==> src/rtl/lattice_sched_pkg.sv <==
// rtl/lattice_sched_pkg.sv - shared state encoding and width helper for the lattice job scheduler
package lattice_sched_pkg;

   typedef enum logic [2:0] {
      IDLE,
      RUN,
      DRAIN,
      FLUSH,
      REPORT
   } sched_state_e;

   // Upper nonce bits driven by the scheduler; the core INDEX fills the rest.
   function automatic int base_width(input int nonce_bits, input int log2_cores);
      return nonce_bits - log2_cores;
   endfunction

endpackage

==> src/rtl/lattice_drain_counter.sv <==
// rtl/lattice_drain_counter.sv - loadable down-counter that times out the lattice pipeline
module lattice_drain_counter #(
   parameter  int PIPE_LATENCY = 4,
   localparam int CW           = $clog2(PIPE_LATENCY + 1)
) (
   input  logic clk,
   input  logic rst,
   input  logic load,
   input  logic dec,
   output logic zero
);

   logic [CW-1:0] count;

   always_ff @(posedge clk or negedge rst) begin
      if (!rst) begin
         count <= '0;
      end else if (load) begin
         count <= CW'(PIPE_LATENCY);
      end else if (dec && (count != '0)) begin
         count <= count - 1'b1;
      end
   end

   // Flags the cycle whose decrement brings the count to zero, so the owner
   // can leave DRAIN/FLUSH on that same edge.
   assign zero = dec && !load && (count == CW'(1));

endmodule

==> src/rtl/lattice_job_scheduler.sv <==
// rtl/lattice_job_scheduler.sv - issues base nonces to the hashing lattice and reports the job outcome
module lattice_job_scheduler
   import lattice_sched_pkg::*;
#(
   parameter  int LOG2_NUM_CORES = 1,
   parameter  int NONCE_BITS     = 32,
   parameter  int PIPE_LATENCY   = 4,
   localparam int BW             = base_width(NONCE_BITS, LOG2_NUM_CORES)
) (
   input  logic                  clk,
   input  logic                  rst,
   input  logic                  hdr_valid,
   output logic                  hdr_ready,
   input  logic                  abort,
   output logic                  validOut,
   output logic                  newBlockOut,
   output logic [BW-1:0]         base_nonce,
   input  logic                  res_valid,
   input  logic                  res_success,
   input  logic [NONCE_BITS-1:0] res_nonce,
   output logic                  done_valid,
   output logic                  done_found,
   output logic [NONCE_BITS-1:0] done_nonce,
   input  logic                  done_ack,
   output logic                  busy
);

   sched_state_e          state, state_n;
   logic                  valid_n, newblk_n, dv_n, df_n;
   logic [BW-1:0]         base_n;
   logic [NONCE_BITS-1:0] dn_n;
   logic                  cnt_load, cnt_dec, cnt_zero;
   logic                  hit;

   assign hit     = res_valid && res_success;
   assign cnt_dec = (state == DRAIN) || (state == FLUSH);

   lattice_drain_counter #(
      .PIPE_LATENCY(PIPE_LATENCY)
   ) u_drain_counter (
      .clk (clk),
      .rst (rst),
      .load(cnt_load),
      .dec (cnt_dec),
      .zero(cnt_zero)
   );

   always_comb begin
      state_n  = state;
      valid_n  = 1'b0;
      newblk_n = 1'b0;
      base_n   = base_nonce;
      dv_n     = done_valid;
      df_n     = done_found;
      dn_n     = done_nonce;
      cnt_load = 1'b0;
      case (state)
         IDLE: begin
            if (hdr_valid && hdr_ready) begin
               state_n  = RUN;
               valid_n  = 1'b1;
               newblk_n = 1'b1;
               base_n   = '0;
               df_n     = 1'b0;
               dn_n     = '0;
            end
         end
         RUN: begin
            // Priority: abort, then hit, then end of nonce space.
            if (abort) begin
               state_n  = FLUSH;
               cnt_load = 1'b1;
            end else if (hit) begin
               state_n = REPORT;
               dv_n    = 1'b1;
               df_n    = 1'b1;
               dn_n    = res_nonce;
            end else if (&base_nonce) begin
               state_n  = DRAIN;
               cnt_load = 1'b1;
            end else begin
               valid_n = 1'b1;
               base_n  = base_nonce + 1'b1;
            end
         end
         DRAIN: begin
            if (abort) begin
               state_n  = FLUSH;
               cnt_load = 1'b1;
            end else if (hit) begin
               state_n = REPORT;
               dv_n    = 1'b1;
               df_n    = 1'b1;
               dn_n    = res_nonce;
            end else if (cnt_zero) begin
               state_n = REPORT;
               dv_n    = 1'b1;
               df_n    = 1'b0;
               dn_n    = '0;
            end
         end
         FLUSH: begin
            if (cnt_zero) state_n = IDLE;
         end
         REPORT: begin
            if (done_ack) begin
               state_n = IDLE;
               dv_n    = 1'b0;
            end
         end
         default: state_n = IDLE;
      endcase
   end

   always_ff @(posedge clk or negedge rst) begin
      if (!rst) begin
         state       <= IDLE;
         validOut    <= 1'b0;
         newBlockOut <= 1'b0;
         base_nonce  <= '0;
         done_valid  <= 1'b0;
         done_found  <= 1'b0;
         done_nonce  <= '0;
         busy        <= 1'b0;
         hdr_ready   <= 1'b0;
      end else begin
         state       <= state_n;
         validOut    <= valid_n;
         newBlockOut <= newblk_n;
         base_nonce  <= base_n;
         done_valid  <= dv_n;
         done_found  <= df_n;
         done_nonce  <= dn_n;
         busy        <= (state_n != IDLE);
         hdr_ready   <= (state_n == IDLE);
      end
   end

endmodule
==> config.mk <==
export PLATFORM = ihp-sg13g2
export DESIGN_NAME = lattice_job_scheduler
export DESIGN_NICKNAME = d
export VERILOG_FILES = /design/src/rtl/lattice_sched_pkg.sv /design/src/rtl/lattice_drain_counter.sv /design/src/rtl/lattice_job_scheduler.sv
export SDC_FILE = /design/constraint.sdc
export NUM_CORES = 1
export LEC_CHECK = 0
export ABC_AREA = 1
export BUFFER_PORTS_ARGS = -buffer_cell sg13g2_buf_2
export CAP_MARGIN = 10
export CORE_MARGIN = 30
export CORE_UTILIZATION = 30
export DETAILED_ROUTE_END_ITERATION = 10
export MAX_ROUTING_LAYER = Metal4
export PLACE_DENSITY = 0.58
export SLEW_MARGIN = 20
export SYNTH_ARGS = -nofsm -noshare
export SYNTH_HDL_FRONTEND = slang
export SYNTH_SLANG_ARGS = --single-unit
==> constraint.sdc <==
create_clock -name clk -period 4.7 [get_ports clk]
set_input_delay 0.47 -clock clk [delete_from_list [all_inputs] [get_ports clk]]
set_output_delay 0.47 -clock clk [all_outputs]
set_load 0.05 [all_outputs]
==> results.md, run 1 <==
- Chip Height: 213 um
- Number of hold buffers added after CTS: 0
- Status: finished with violations
- Highest cell delay on the worst timing path: about 0.27 ns
- Register area share after synthesis: 52.1%
- Layout cell share with drive strength beyond 1: 27.8%
- Global placement routability congestion: between 0.6 and 0.7
- Post-place instance area: between 7000 and 8000 um^2
- Antenna violations before repair: 0
- Number of tap instances: 0
- Global-route wire length before repair: between 20 and 25 mm
- Startpoint types: flop
- Die Footprint: between 40000 and 50000 um^2
- Setup repair after global routing missed its margin: false
- Area of the core region: 23100 um^2
- Via-to-Cell Ratio: between 5 and 6
- Metal2 usage: 12.8%
- Via count of the first global-routing pass: 3645
- Post-Synthesis Cells: between 400 and 500
- Clock tree from TritonCTS: done
- Clock buffers created by TritonCTS: 17
- Number of fillers in the final layout: ~1500
- HPWL Detailed: between 10 and 15 mm
- Critical Setup Path Class: reg -> reg
- Relative max-transition margin: 87.0%
- PwrDens: between 300 and 400 nW/um^2
- Count of max-cap constraint violations: 0
- Most heavily used metal layer in global routing: Metal2
- Sort of element at the end of the critical path: flop
- Max Clk Rate: about 310 MHz
- CTS H-tree lvls: 4
- Number of gates given a new drive strength after cts: 0
- Number of nets produced by synthesis: between 400 and 500
- Horizontal die dimension: around 210 um
- Post-synth top area share: a little over half
- Share of the clock period used by the worst path after layout: a little under 70%
- Setup total negative slack: 0 ns
- Root buf cell: buf_8
- Number of storage elements in the synthesis netlist: 75
- Mean instance size in the synthesized netlist: about 16 um^2
- Post-Layout Inst Area: just under 9000 um^2
- Via count: between 3000 and 4000
- Hold Violations, Final: 0
- Final critical path time including I/O delays and setup: roughly 3.3 ns
- Cell types occupying the most area after synthesis: dfrbpq_1 (52%), nand2_1 (6.1%), nand4_1 (6.0%)
- Number of nets still failing antenna checks after routing: 0
- Longest Clk Path Bufs: 2
- Cell Chain, Critical Path: nand3_1 > nor3_2 > nand4_1 > nor3_2 > nand4_1 > nor3_2 > nand4_1 > nor3_2 > nand4_1 > nor3_2 > nand4_1 > nand3_1 > nand3_1 > nand3_1 > buf_1 > buf_1 > nand2_2 > nand2_1
- Peak ir drop on the vdd network: around 0.0048 V
- Area growth from synthesis to layout: 24.3%
- Endpoints failing setup: 0
- Clock insertion delay at the later pin of the skew report: around 0.3 ns
- I/O pin count: 108
- Post-CTS Setup Inserts: 0
- Worst min path class: reg -> reg
- Leading cell type in the layout, fill and taps excluded: buf_2
- Number of sinks handled by clock tree synthesis: 75
- Final wirelength: between 15 and 20 mm
- Violations in the final reports: fanout limit
- Total overflow reported by the global router: 0
- Routed wirelength normalized by instance count: 28.0 um
- Pins over their fanout limit: 1
- Top library cells by usage in the layout, fill and taps aside: buf_2 (107), dfrbpq_1 (75), inv_1 (59), nand2_1 (59), buf_1 (41)
- Slew Limit Fails: 0
- Arrival time of data at the critical path endpoint: ~3.4 ns
- Worst path top cell family by delay: simple AND/OR/NAND/NOR gates
- Slew at the pin closest to its max-slew limit: 0.326 ns
- First drt pass iteration count: 4
- PnR Total Power: approximately 2.9 mW
- Overall fraction of global-route tracks in use: under 10%
- Global-route track usage on Metal4: 0%
- DRC violation count after routing: 0
- Largest net degree at the start of global routing: 17
- Leakage component of the power: 939 nW
- Number of warnings issued by yosys: 1
- NumNets Final: 633
- Data required time at the worst endpoint: ~4.9 ns
- Final worst clock skew: ~0.0054 ns
- Starting density of the core: roughly 31%
- Synthesized area: roughly 7100 um^2
- Port Buf Inserts: ~110
- CP Buf/Inv Count: 2
- GR Util Metal3: 7.46%
- # rows: 40
- Violation count after the first detailed-routing iteration: 160
- Cell with the largest stage delay on the worst path: buf_1
- Peak fanout along the critical path: 8
- Hold slack final: 0.285 ns
- Area of combinational cells with multiple inputs: about 2700 um^2
- Cell accounting for the most synthesized area: dfrbpq_1
- Antenna diode instance count: 0
- Cell variety after synth: 25
- FF+latch area: about 3700 um^2
- Most frequently used flop master after synthesis: dfrbpq_1
- Clock transition time at the flip-flop clock pins of the worst setup and hold paths: around 0.03 ns
==> report_power, final <==
part / total, mW / internal (mW) / switching (mW)
combinational: 0.991 / 0.272 / 0.719
sequential: 1.22 / 1.14 / 0.0826
clock: 0.725 / 0.512 / 0.213
total: 2.94 / 1.92 / 1.01
==> final cells by class <==
cell class | instances | area share [%]
inverter | 55 | 3.48
sequential | 75 | 41.9
clock buffer | 17 | 8.55
timing repair buffer | 148 | 14.5
multi-input combinational | 297 | 31.3
clock inverter | 5 | 0.310
==> cells in the mapped netlist, types with 6 or more instances <==
cell type	instances
inv_1	54
nand4_1	39
nand3_1	27
nor2_1	26
o21ai_1	20
nand2_2	33
dfrbpq_1	75
buf_1	14
nor3_2	6
a21oi_1	36
nand2_1	59
nor2b_1	34
==> worst min-delay path: stages, from the launching register on <==
cell and delay (ns):
dfrbpq_1 0.18, nand2_2 0.03, nand2_1 0.04
==> cells by family (layout without fill, tap and decap cells) <==
family	count (synthesis)	in the layout	synth area share, %
xor+xnor	1	1	0.206
buf+inv	77	225	8.98
flops	75	75	52.1
simple gates	238	238	31.2
compound gates	58	58	7.51
==> final timing paths <==
kind / slack, ns / from / cells after the start / to
setup / recovery: 1.43 / base_nonce[0] / 18 / done_nonce[14]
hold / removal: 0.29 / done_nonce[3] / 2 / done_nonce[3]
setup reg to reg: 1.43 / base_nonce[0] / 18 / done_nonce[14]
hold reg to reg: 0.29 / done_nonce[3] / 2 / done_nonce[3]
max in group asynchronous: 3.54 / rst / 4 / done_nonce[9]
min in group asynchronous: 0.38 / rst / 1 / base_nonce[27]
==> per-layer routing <==
layer,share of wire (%),wire length (um)
Metal5,0,0
Metal4,1.0,173
Metal3,42,7090
Metal2,57,9460
==> stage by stage <==
stage               setup slack (ns)  std cells  utilization, %
detailed placement              1.44        575            34.6
global placement                1.59        575            34.6
global route                    1.10        597            38.0
floorplan                       1.98        449               -
finish                          1.43        597            38.0
CTS                             1.43        597            38.0
==> flip-flops by register name, indices dropped and copies added, names as in the netlist <==
signal,cells
validOut,1
busy,1
newBlockOut,1
done_nonce,32
done_found,1
u_drain_counter.count,3
state,3
hdr_ready,1
done_valid,1
base_nonce,31
(Power assumes the default switching activity.)
==> inputs of run 2 (changes only) <==
--- a/config.mk
+++ b/config.mk
@@ -12,7 +12,7 @@
 export CORE_UTILIZATION = 30
 export DETAILED_ROUTE_END_ITERATION = 10
 export MAX_ROUTING_LAYER = Metal4
-export PLACE_DENSITY = 0.58
+export PLACE_DENSITY = 0.6
 export SLEW_MARGIN = 20
 export SYNTH_ARGS = -nofsm -noshare
 export SYNTH_HDL_FRONTEND = slang
==> constraint.sdc (replaced) <==
create_clock -name clk -period 2.88 [get_ports clk]
set_input_delay 0.288 -clock clk [delete_from_list [all_inputs] [get_ports clk]]
set_output_delay 0.288 -clock clk [all_outputs]
set_load 0.05 [all_outputs]
==> run 2 against run 1 <==
The flow still finishes with violations (fanout limit). Global-route usage barely moved. Non-clock buffer count rose by 25. Critical path depth rose by 4. Count of clock-buffer cells in the layout did not move. Total power rose by 68%. Design area rose by 3.4%. Die area did not move. Worst hold slack got worse by 0.090 ns. Worst setup slack got worse by 1.2 ns.
==> results.md, run 2 (synthesis gave the netlist of run 1 again) <==
- Sort of element at the end of the critical path: flop
- Starting density of the core: 30.6% (unchanged)
- Violations in the final reports: fanout limit
- Number of tap instances: 0 (unchanged)
- Leading cell type in the layout, fill and taps excluded: buf_2
- Arrival time of data at the critical path endpoint: 2.86 ns (-0.58 ns)
- Total overflow reported by the global router: 0 (unchanged)
- Via count of the first global-routing pass: 3589 (-1.5%)
- Clock tree from TritonCTS: done
- HPWL Detailed: 13.7 mm (+0.88%)
- Via-to-Cell Ratio: 5.79 (about the same)
- Filler-free cell count of the finished design: 622 (+4.2%)
- PwrDens: 545 nW/um^2 (+63%)
- Clock transition time at the flip-flop clock pins of the worst setup and hold paths: 0.03 ns (about the same)
- DRC violation count after routing: 0 (unchanged)
- Number of sinks handled by clock tree synthesis: 75 (unchanged)
- NumNets Final: 658 (+3.9%)
- Clock buffers created by TritonCTS: 17 (unchanged)
- Status: finished with violations
- Highest cell delay on the worst timing path: 0.21 ns (-0.06 ns)
- Routed wirelength normalized by instance count: 27.4 um (-2.1%)
- Layout cell share with drive strength beyond 1: 29.6% (+1.8 points)
- Horizontal die dimension: 213 um (unchanged)
- Critical Setup Path Class: reg -> reg
- Chip Height: 213 um (unchanged)
- Clock insertion delay at the later pin of the skew report: 0.30 ns (about the same)
- Reg2reg start: base_nonce[0]
- Worst setup startpoint: base_nonce[0]
- Via count: 3603 (+4.1%)
- Peak fanout along the critical path: 5 (-3)
- Count of max-cap constraint violations: 0 (unchanged)
- Data required time at the worst endpoint: 3.04 ns (-1.83 ns)
- Pre-CTS WS: 0.0900 ns (-1.35 ns)
- I/O pin count: 108 (unchanged)
- Biggest register: done_nonce
- Final critical path time including I/O delays and setup: 2.70 ns (-0.570 ns)
- Final worst clock skew: 0.00531 ns (-0.0000947 ns)
- Hold slack final: 0.196 ns (-0.0895 ns)
- Biggest regs: done_nonce x32, base_nonce x31
- Global placement routability congestion: 0.622 (-5.7%)
- Leakage component of the power: 924 nW (-1.6%)
- Core occupancy in the finished layout: 39.3% (+1.3 points)
- Global-route wire length before repair: 25.0 mm (+0.37%)
- Worst min path class: in -> reg
- Startpoint types: flop
- First drt pass iteration count: 4 (unchanged)
- Setup total negative slack: 0 ns (unchanged)
- Slew Limit Fails: 0 (unchanged)
- Violation count after the first detailed-routing iteration: 241 (+51%)
- Slew at the pin closest to its max-slew limit: 0.278 ns (-0.0486 ns)
- Max Clk Rate: 371 MHz (+21%)
- Post-place instance area: 8080 um^2 (+1.1%)
- Relative max-transition margin: 88.9% (+1.9 points)
- Longest Clk Path Bufs: 2 (unchanged)
- Startpoint of the lowest-slack hold path: hdr_valid
- Post-Layout Inst Area: 9060 um^2 (+3.4%)
- Antenna violations before repair: 0 (unchanged)
- Pins over their fanout limit: 1 (unchanged)
- Cell Chain, Critical Path: nand3_1 > nor3_2 > nand4_1 > nor3_2 > nand4_1 > nor3_2 > nand4_1 > buf_2 > nor3_2 > nand4_1 > buf_2 > nor2_2 > nand2_2 > nor2_2 > nand2_1 > nand2_1 > nand2_2 > nand2_2 > buf_1 > buf_1 > a21oi_1 > o21ai_1
- Port Buf Inserts: 107 (unchanged)
- CTS H-tree lvls: 4 (unchanged)
- Root buf cell: buf_8
- Top library cells by usage in the layout, fill and taps aside: buf_2 (116), dfrbpq_1 (75), inv_1 (59), nand2_1 (59), buf_1 (49)
- Area growth from synthesis to layout: 28.5%
- Overall fraction of global-route tracks in use: 6.84% (+0.018 points)
- Number of instances in the placed design: 582 (+1.2%)
- Cell with the largest stage delay on the worst path: dfrbpq_1
- Largest net degree at the start of global routing: 17 (unchanged)
- Antenna diode instance count: 0 (unchanged)
- Share of the clock period used by the worst path after layout: 93.6% (+24 points)
- Final wirelength: 17.1 mm (+2.0%)
- Area of the core region: 23100 um^2 (unchanged)
- # rows: 40 (unchanged)
- Flop-to-flop setup slack: 0.18 ns (-1.25 ns)
- Number of nets still failing antenna checks after routing: 0 (unchanged)
- Die Footprint: 45500 um^2 (unchanged)
- Worst path setup slack after routing: 0.185 ns (-1.25 ns)
- Number of hold buffers added after CTS: 0 (unchanged)
- Peak ir drop on the vdd network: 0.00761 V (+60%)
- Hold Violations, Final: 0 (unchanged)
- Max reg flops: 32 (unchanged)
- Endpoints failing setup: 0 (unchanged)
- PnR Total Power: 4.94 mW (+68%)
[run 2: changes by cell type in the layout (fill, tap and decap cells not counted)]
cell    before  now
nor2_1      26   25
buf_8        1    5
buf_4        0    4
buf_2      107  116
nor2_2       2    3
buf_1       41   49
[run 2: area by class of cell]
type / instances / area (um^2)
clock buffers: 17 / 749
clock inverters: 5 / 27.2
fillers: 1478 / 14000
inverters: 55 / 305
multi-input cells: 297 / 2750
flip-flops and latches: 75 / 3670
repair buffers: 173 / 1560
[run 2: what timing repair did]
item,4_1_cts,5_1_grt
endpoints found under the setup margin,0,69
setup buffers,0,18
resized for setup,0,19
[run 2: path summary, 6_finish.rpt]
| kind | to | cells after the start |
|---|---|---|
| max | base_nonce[1] | 22 |
| min | newBlockOut | 3 |
| max reg2reg | base_nonce[1] | 22 |
| min reg2reg | done_nonce[18] | 2 |
| max in group asynchronous | done_nonce[10] | 4 |
| min in group asynchronous | base_nonce[27] | 1 |
[run 2: per-layer routing]
layer / share of wire (%) / global-route usage [%] / wire [um]
Metal5: 0 / - / 0
Metal4: 2.9 / 0 / 503
Metal3: 38 / 6.96 / 6540
Metal2: 59 / 13.5 / 10000
[run 2: critical path: cells and delay by family, from the launching register on]
kind / cells / cell delay, ns
AO/OA/AOI/OAI: 2 / 0.14
buffers and inverters: 4 / 0.40
flip-flops: 1 / 0.21
AND/OR/NAND/NOR: 16 / 1.82
[run 2: report_power, final]
part	switching (mW)	internal (mW)	total, mW
Sequential	0.134	1.86	1.99
Clock	0.347	0.835	1.18
Combinational	1.20	0.566	1.77
==> inputs of run 3 (changes only) <==
--- a/config.mk
+++ b/config.mk
@@ -12,7 +12,7 @@
 export CORE_UTILIZATION = 30
 export DETAILED_ROUTE_END_ITERATION = 10
 export MAX_ROUTING_LAYER = Metal4
-export PLACE_DENSITY = 0.6
+export PLACE_DENSITY = 0.58
 export SLEW_MARGIN = 20
 export SYNTH_ARGS = -nofsm -noshare
 export SYNTH_HDL_FRONTEND = slang
==> constraint.sdc (replaced) <==
create_clock -name clk -period 2.7 [get_ports clk]
set_input_delay 0.27 -clock clk [delete_from_list [all_inputs] [get_ports clk]]
set_output_delay 0.27 -clock clk [all_outputs]
set_load 0.05 [all_outputs]
==> run 3 against run 2 <==
The flow still finishes with violations (fanout limit). Critical path depth decreased by 1. Wire length increased by 3.1%. First-iteration DRC count decreased by 28%. Sequential power increased by 7%. Sequential share of layout area decreased by 1.4 points. Clock power increased by 12%. Die area unchanged. Largest cell class unchanged. Largest power group unchanged. Highest routed layer unchanged.
==> results.md, run 3 (synthesis gave the netlist of run 1 again) <==
- Critical Setup Path Class: reg -> reg
- Leading cell type in the layout, fill and taps excluded: buf_2
- Biggest regs: done_nonce x32, base_nonce x31
- Chip Height: 213 um (unchanged)
- Post-place instance area: 8090 um^2 (+0.13%)
- # rows: 40 (unchanged)
- Final worst clock skew: 0.00437 ns (-0.000942 ns)
- Total overflow reported by the global router: 0 (unchanged)
- Routed wirelength normalized by instance count: 27.0 um (-1.5%)
- Register share of total power: 39.1% (-1.2 points)
- Horizontal die dimension: 213 um (unchanged)
- Pre-CTS WS: -0.0829 ns (-0.173 ns)
- Max reg flops: 32 (unchanged)
- Clock insertion delay at the later pin of the skew report: 0.29 ns (about the same)
- Metal2 layer wirelength in the final routing: 10.2 mm (+1.7%)
- Global-route wire length before repair: 25.6 mm (+2.2%)
- Worst min path class: in -> reg
- Sort of element at the end of the critical path: flop
- Violation count after the first detailed-routing iteration: 173 (-28%)
- CTS H-tree lvls: 4 (unchanged)
- Clock transition time at the flip-flop clock pins of the worst setup and hold paths: 0.03 ns (about the same)
- Starting density of the core: 30.6% (unchanged)
- Internal power of the cells: 3.60 mW (+10%)
- Endpoints failing setup: 0 (unchanged)
- Filler-free cell count of the finished design: 651 (+4.7%)
- Antenna violations before repair: 0 (unchanged)
- Hold EP: newBlockOut
- Leakage component of the power: 903 nW (-2.2%)
- R2R depth: 21 (-4.5%)
- Worst path setup slack after routing: 0.110 ns (-0.0749 ns)
- Hold Violations, Final: 0 (unchanged)
- Endpoint of the worst register-to-register path: base_nonce[26]
- Count of max-cap constraint violations: 0 (unchanged)
- Clk network pwr share: 24.3% (+0.4 points)
- Area of the core region: 23100 um^2 (unchanged)
- Status: finished with violations
- Core occupancy in the finished layout: 40.7% (+1.5 points)
- Number of sinks handled by clock tree synthesis: 75 (unchanged)
- Max Clk Rate: 386 MHz (+4.1%)
- Port Buf Inserts: 107 (unchanged)
- Post-Layout Inst Area: 9400 um^2 (+3.7%)
- Overall fraction of global-route tracks in use: 6.95% (+0.11 points)
- Number of hold buffers added after CTS: 0 (unchanged)
- Final wirelength: 17.6 mm (+3.1%)
- Slew Limit Fails: 0 (unchanged)
- Via count: 3658 (+1.5%)
- Layout cell share with drive strength beyond 1: 29.8% (+0.22 points)
- HPWL Detailed: 13.7 mm (-0.38%)
- Net switching share of the total power: 33.8% (-0.31 points)
- Antenna diode instance count: 0 (unchanged)
- Violations in the final reports: fanout limit
- Via count of the first global-routing pass: 3826 (+6.6%)
- NumNets Final: 678 (+3.0%)
- Peak fanout along the critical path: 7 (+2)
- Number of nets still failing antenna checks after routing: 0 (unchanged)
- Data required time at the worst endpoint: 2.87 ns (-0.17 ns)
- Metal4 layer wire length in the routed design: 275 um (-45%)
- Biggest register: done_nonce
- Largest net degree at the start of global routing: 17 (unchanged)
- Arrival time of data at the critical path endpoint: 2.76 ns (-0.10 ns)
- Reg2reg start: base_nonce[1]
- DRC violation count after routing: 0 (unchanged)
- Area growth from synthesis to layout: 33.4%
- Number of fillers in the final layout: 1498 (+1.4%)
- PnR Total Power: 5.43 mW (+9.9%)
- Clock buffers created by TritonCTS: 17 (unchanged)
- FF+latch area: 3680 um^2 (+0.15%)
- Setup repair after global routing missed its margin: true
- Global placement routability congestion: 0.630 (+1.4%)
- Pins over their fanout limit: 1 (unchanged)
- Flop-to-flop setup slack: 0.11 ns (-0.07 ns)
- Startpoint of the lowest-slack hold path: hdr_valid
- Psw: 1.83 mW (+9.0%)
- I/O pin count: 108 (unchanged)
- Die Footprint: 45500 um^2 (unchanged)
- Area of combinational cells with multiple inputs: 2770 um^2 (+0.73%)
- Top library cells by usage in the layout, fill and taps aside: buf_2 (112), buf_1 (76), dfrbpq_1 (72), inv_1 (59), nand2_1 (56)
- Number of cells on the worst hold path: 3 (unchanged)
- Peak ir drop on the vdd network: 0.0367 V (+380%)
- Clock tree from TritonCTS: done
- Final critical path time including I/O delays and setup: 2.59 ns (-0.105 ns)
- Root buf cell: buf_8
- Startpoint types: flop
- Number of tap instances: 0 (unchanged)
- Slew at the pin closest to its max-slew limit: 0.312 ns (+0.0337 ns)
- First drt pass iteration count: 4 (unchanged)
- Share of the clock period used by the worst path after layout: 95.9% (+2.3 points)
- Number of instances in the placed design: 582 (unchanged)
- Gate power share: 36.6% (+0.8 points)
- Via-to-Cell Ratio: 5.62 (-3.0%)
- Relative max-transition margin: 87.6% (-1.3 points)
- Longest Clk Path Bufs: 2 (unchanged)
- Routed Metal3 length: 7.12 mm (+8.9%)
- PwrDens: 578 nW/um^2 (+6.0%)
run 3: cell count changes in the layout (fill, tap and decap cells not counted):
cell | before | now
buf_8 | 5 | 9
nor2_2 | 3 | 4
a21oi_1 | 36 | 35
dfrbpq_1 | 75 | 72
buf_4 | 4 | 5
dfrbpq_2 | 0 | 3
a21oi_2 | 0 | 1
buf_1 | 49 | 76
nand2_1 | 59 | 56
nor2_1 | 25 | 24
buf_16 | 16 | 17
nand2_2 | 33 | 36
buf_2 | 116 | 112
run 3: what timing repair did:
action,in CTS,in global routing
endpoints found under the setup margin,57,68
setup buffers,24,19
pin swaps,3,21
gates resized for setup,1,33
run 3: stage by stage:
| stage | TNS [ns] | hold WS, ns |
|---|---|---|
| after floorplan | 0 | 0.273 |
| after global placement | 0 | 0.279 |
| after detailed placement | -1.83 | 0.280 |
| after CTS | 0 | 0.176 |
| after global routing | -2.72 | 0.172 |
| final | 0 | 0.188 |
run 3: power by group through the flow:
stage                     Combinational (mW)  Clock (mW)  Sequential [mW]
after detailed placement                1.82           0             2.14
after global placement                  1.80           0             2.13
final                                   1.99        1.32             2.12
after global routing                    2.16        1.39             2.15
after CTS                               1.86        1.34             2.13
after floorplan                        0.961           0             2.57
run 3: worst max path at each step:
| stage | cells after the start | from | end |
|---|---|---|---|
| final | 21 | base_nonce[1] | base_nonce[26] |
| after global routing | 19 | base_nonce[1] | done_nonce[5] |
| after CTS | 21 | base_nonce[2] | base_nonce[20] |
| after detailed placement | 17 | base_nonce[2] | done_nonce[30] |
| after global placement | 19 | base_nonce[0] | base_nonce[8] |
| after floorplan | 19 | base_nonce[2] | done_nonce[10] |
run 3: area by class of cell:
class	instances	share of cell area (%)
Inverter	55	3.24
Sequential cell	75	39.1
Clock inverter	5	0.289
Multi-Input combinational cell	297	29.4
Timing Repair Buffer	193	19.2
Clock buffer	26	8.66
run 3: worst max-delay path: stages (launching register included):
cell,delay [ns]
dfrbpq_2,0.18
nand3_1,0.11
nor3_2,0.12
nand4_1,0.16
nor3_2,0.15
nand4_1,0.16
nor3_2,0.14
nand4_1,0.18
nor3_2,0.14
nand4_1,0.13
buf_4,0.12
nor2_2,0.08
nand2_2,0.06
nor2_2,0.10
nand2_2,0.06
nand2_1,0.07
nand2_2,0.06
nand2_2,0.10
nor2_2,0.11
buf_2,0.12
nand3b_1,0.05
o21ai_1,0.05
run 3: routing by layer:
layer / GRT usage, % / part of all wire (%)
Metal2: 13.1 / 58
Metal3: 7.59 / 41
Metal4: 0 / 1.6
Metal5: - / 0
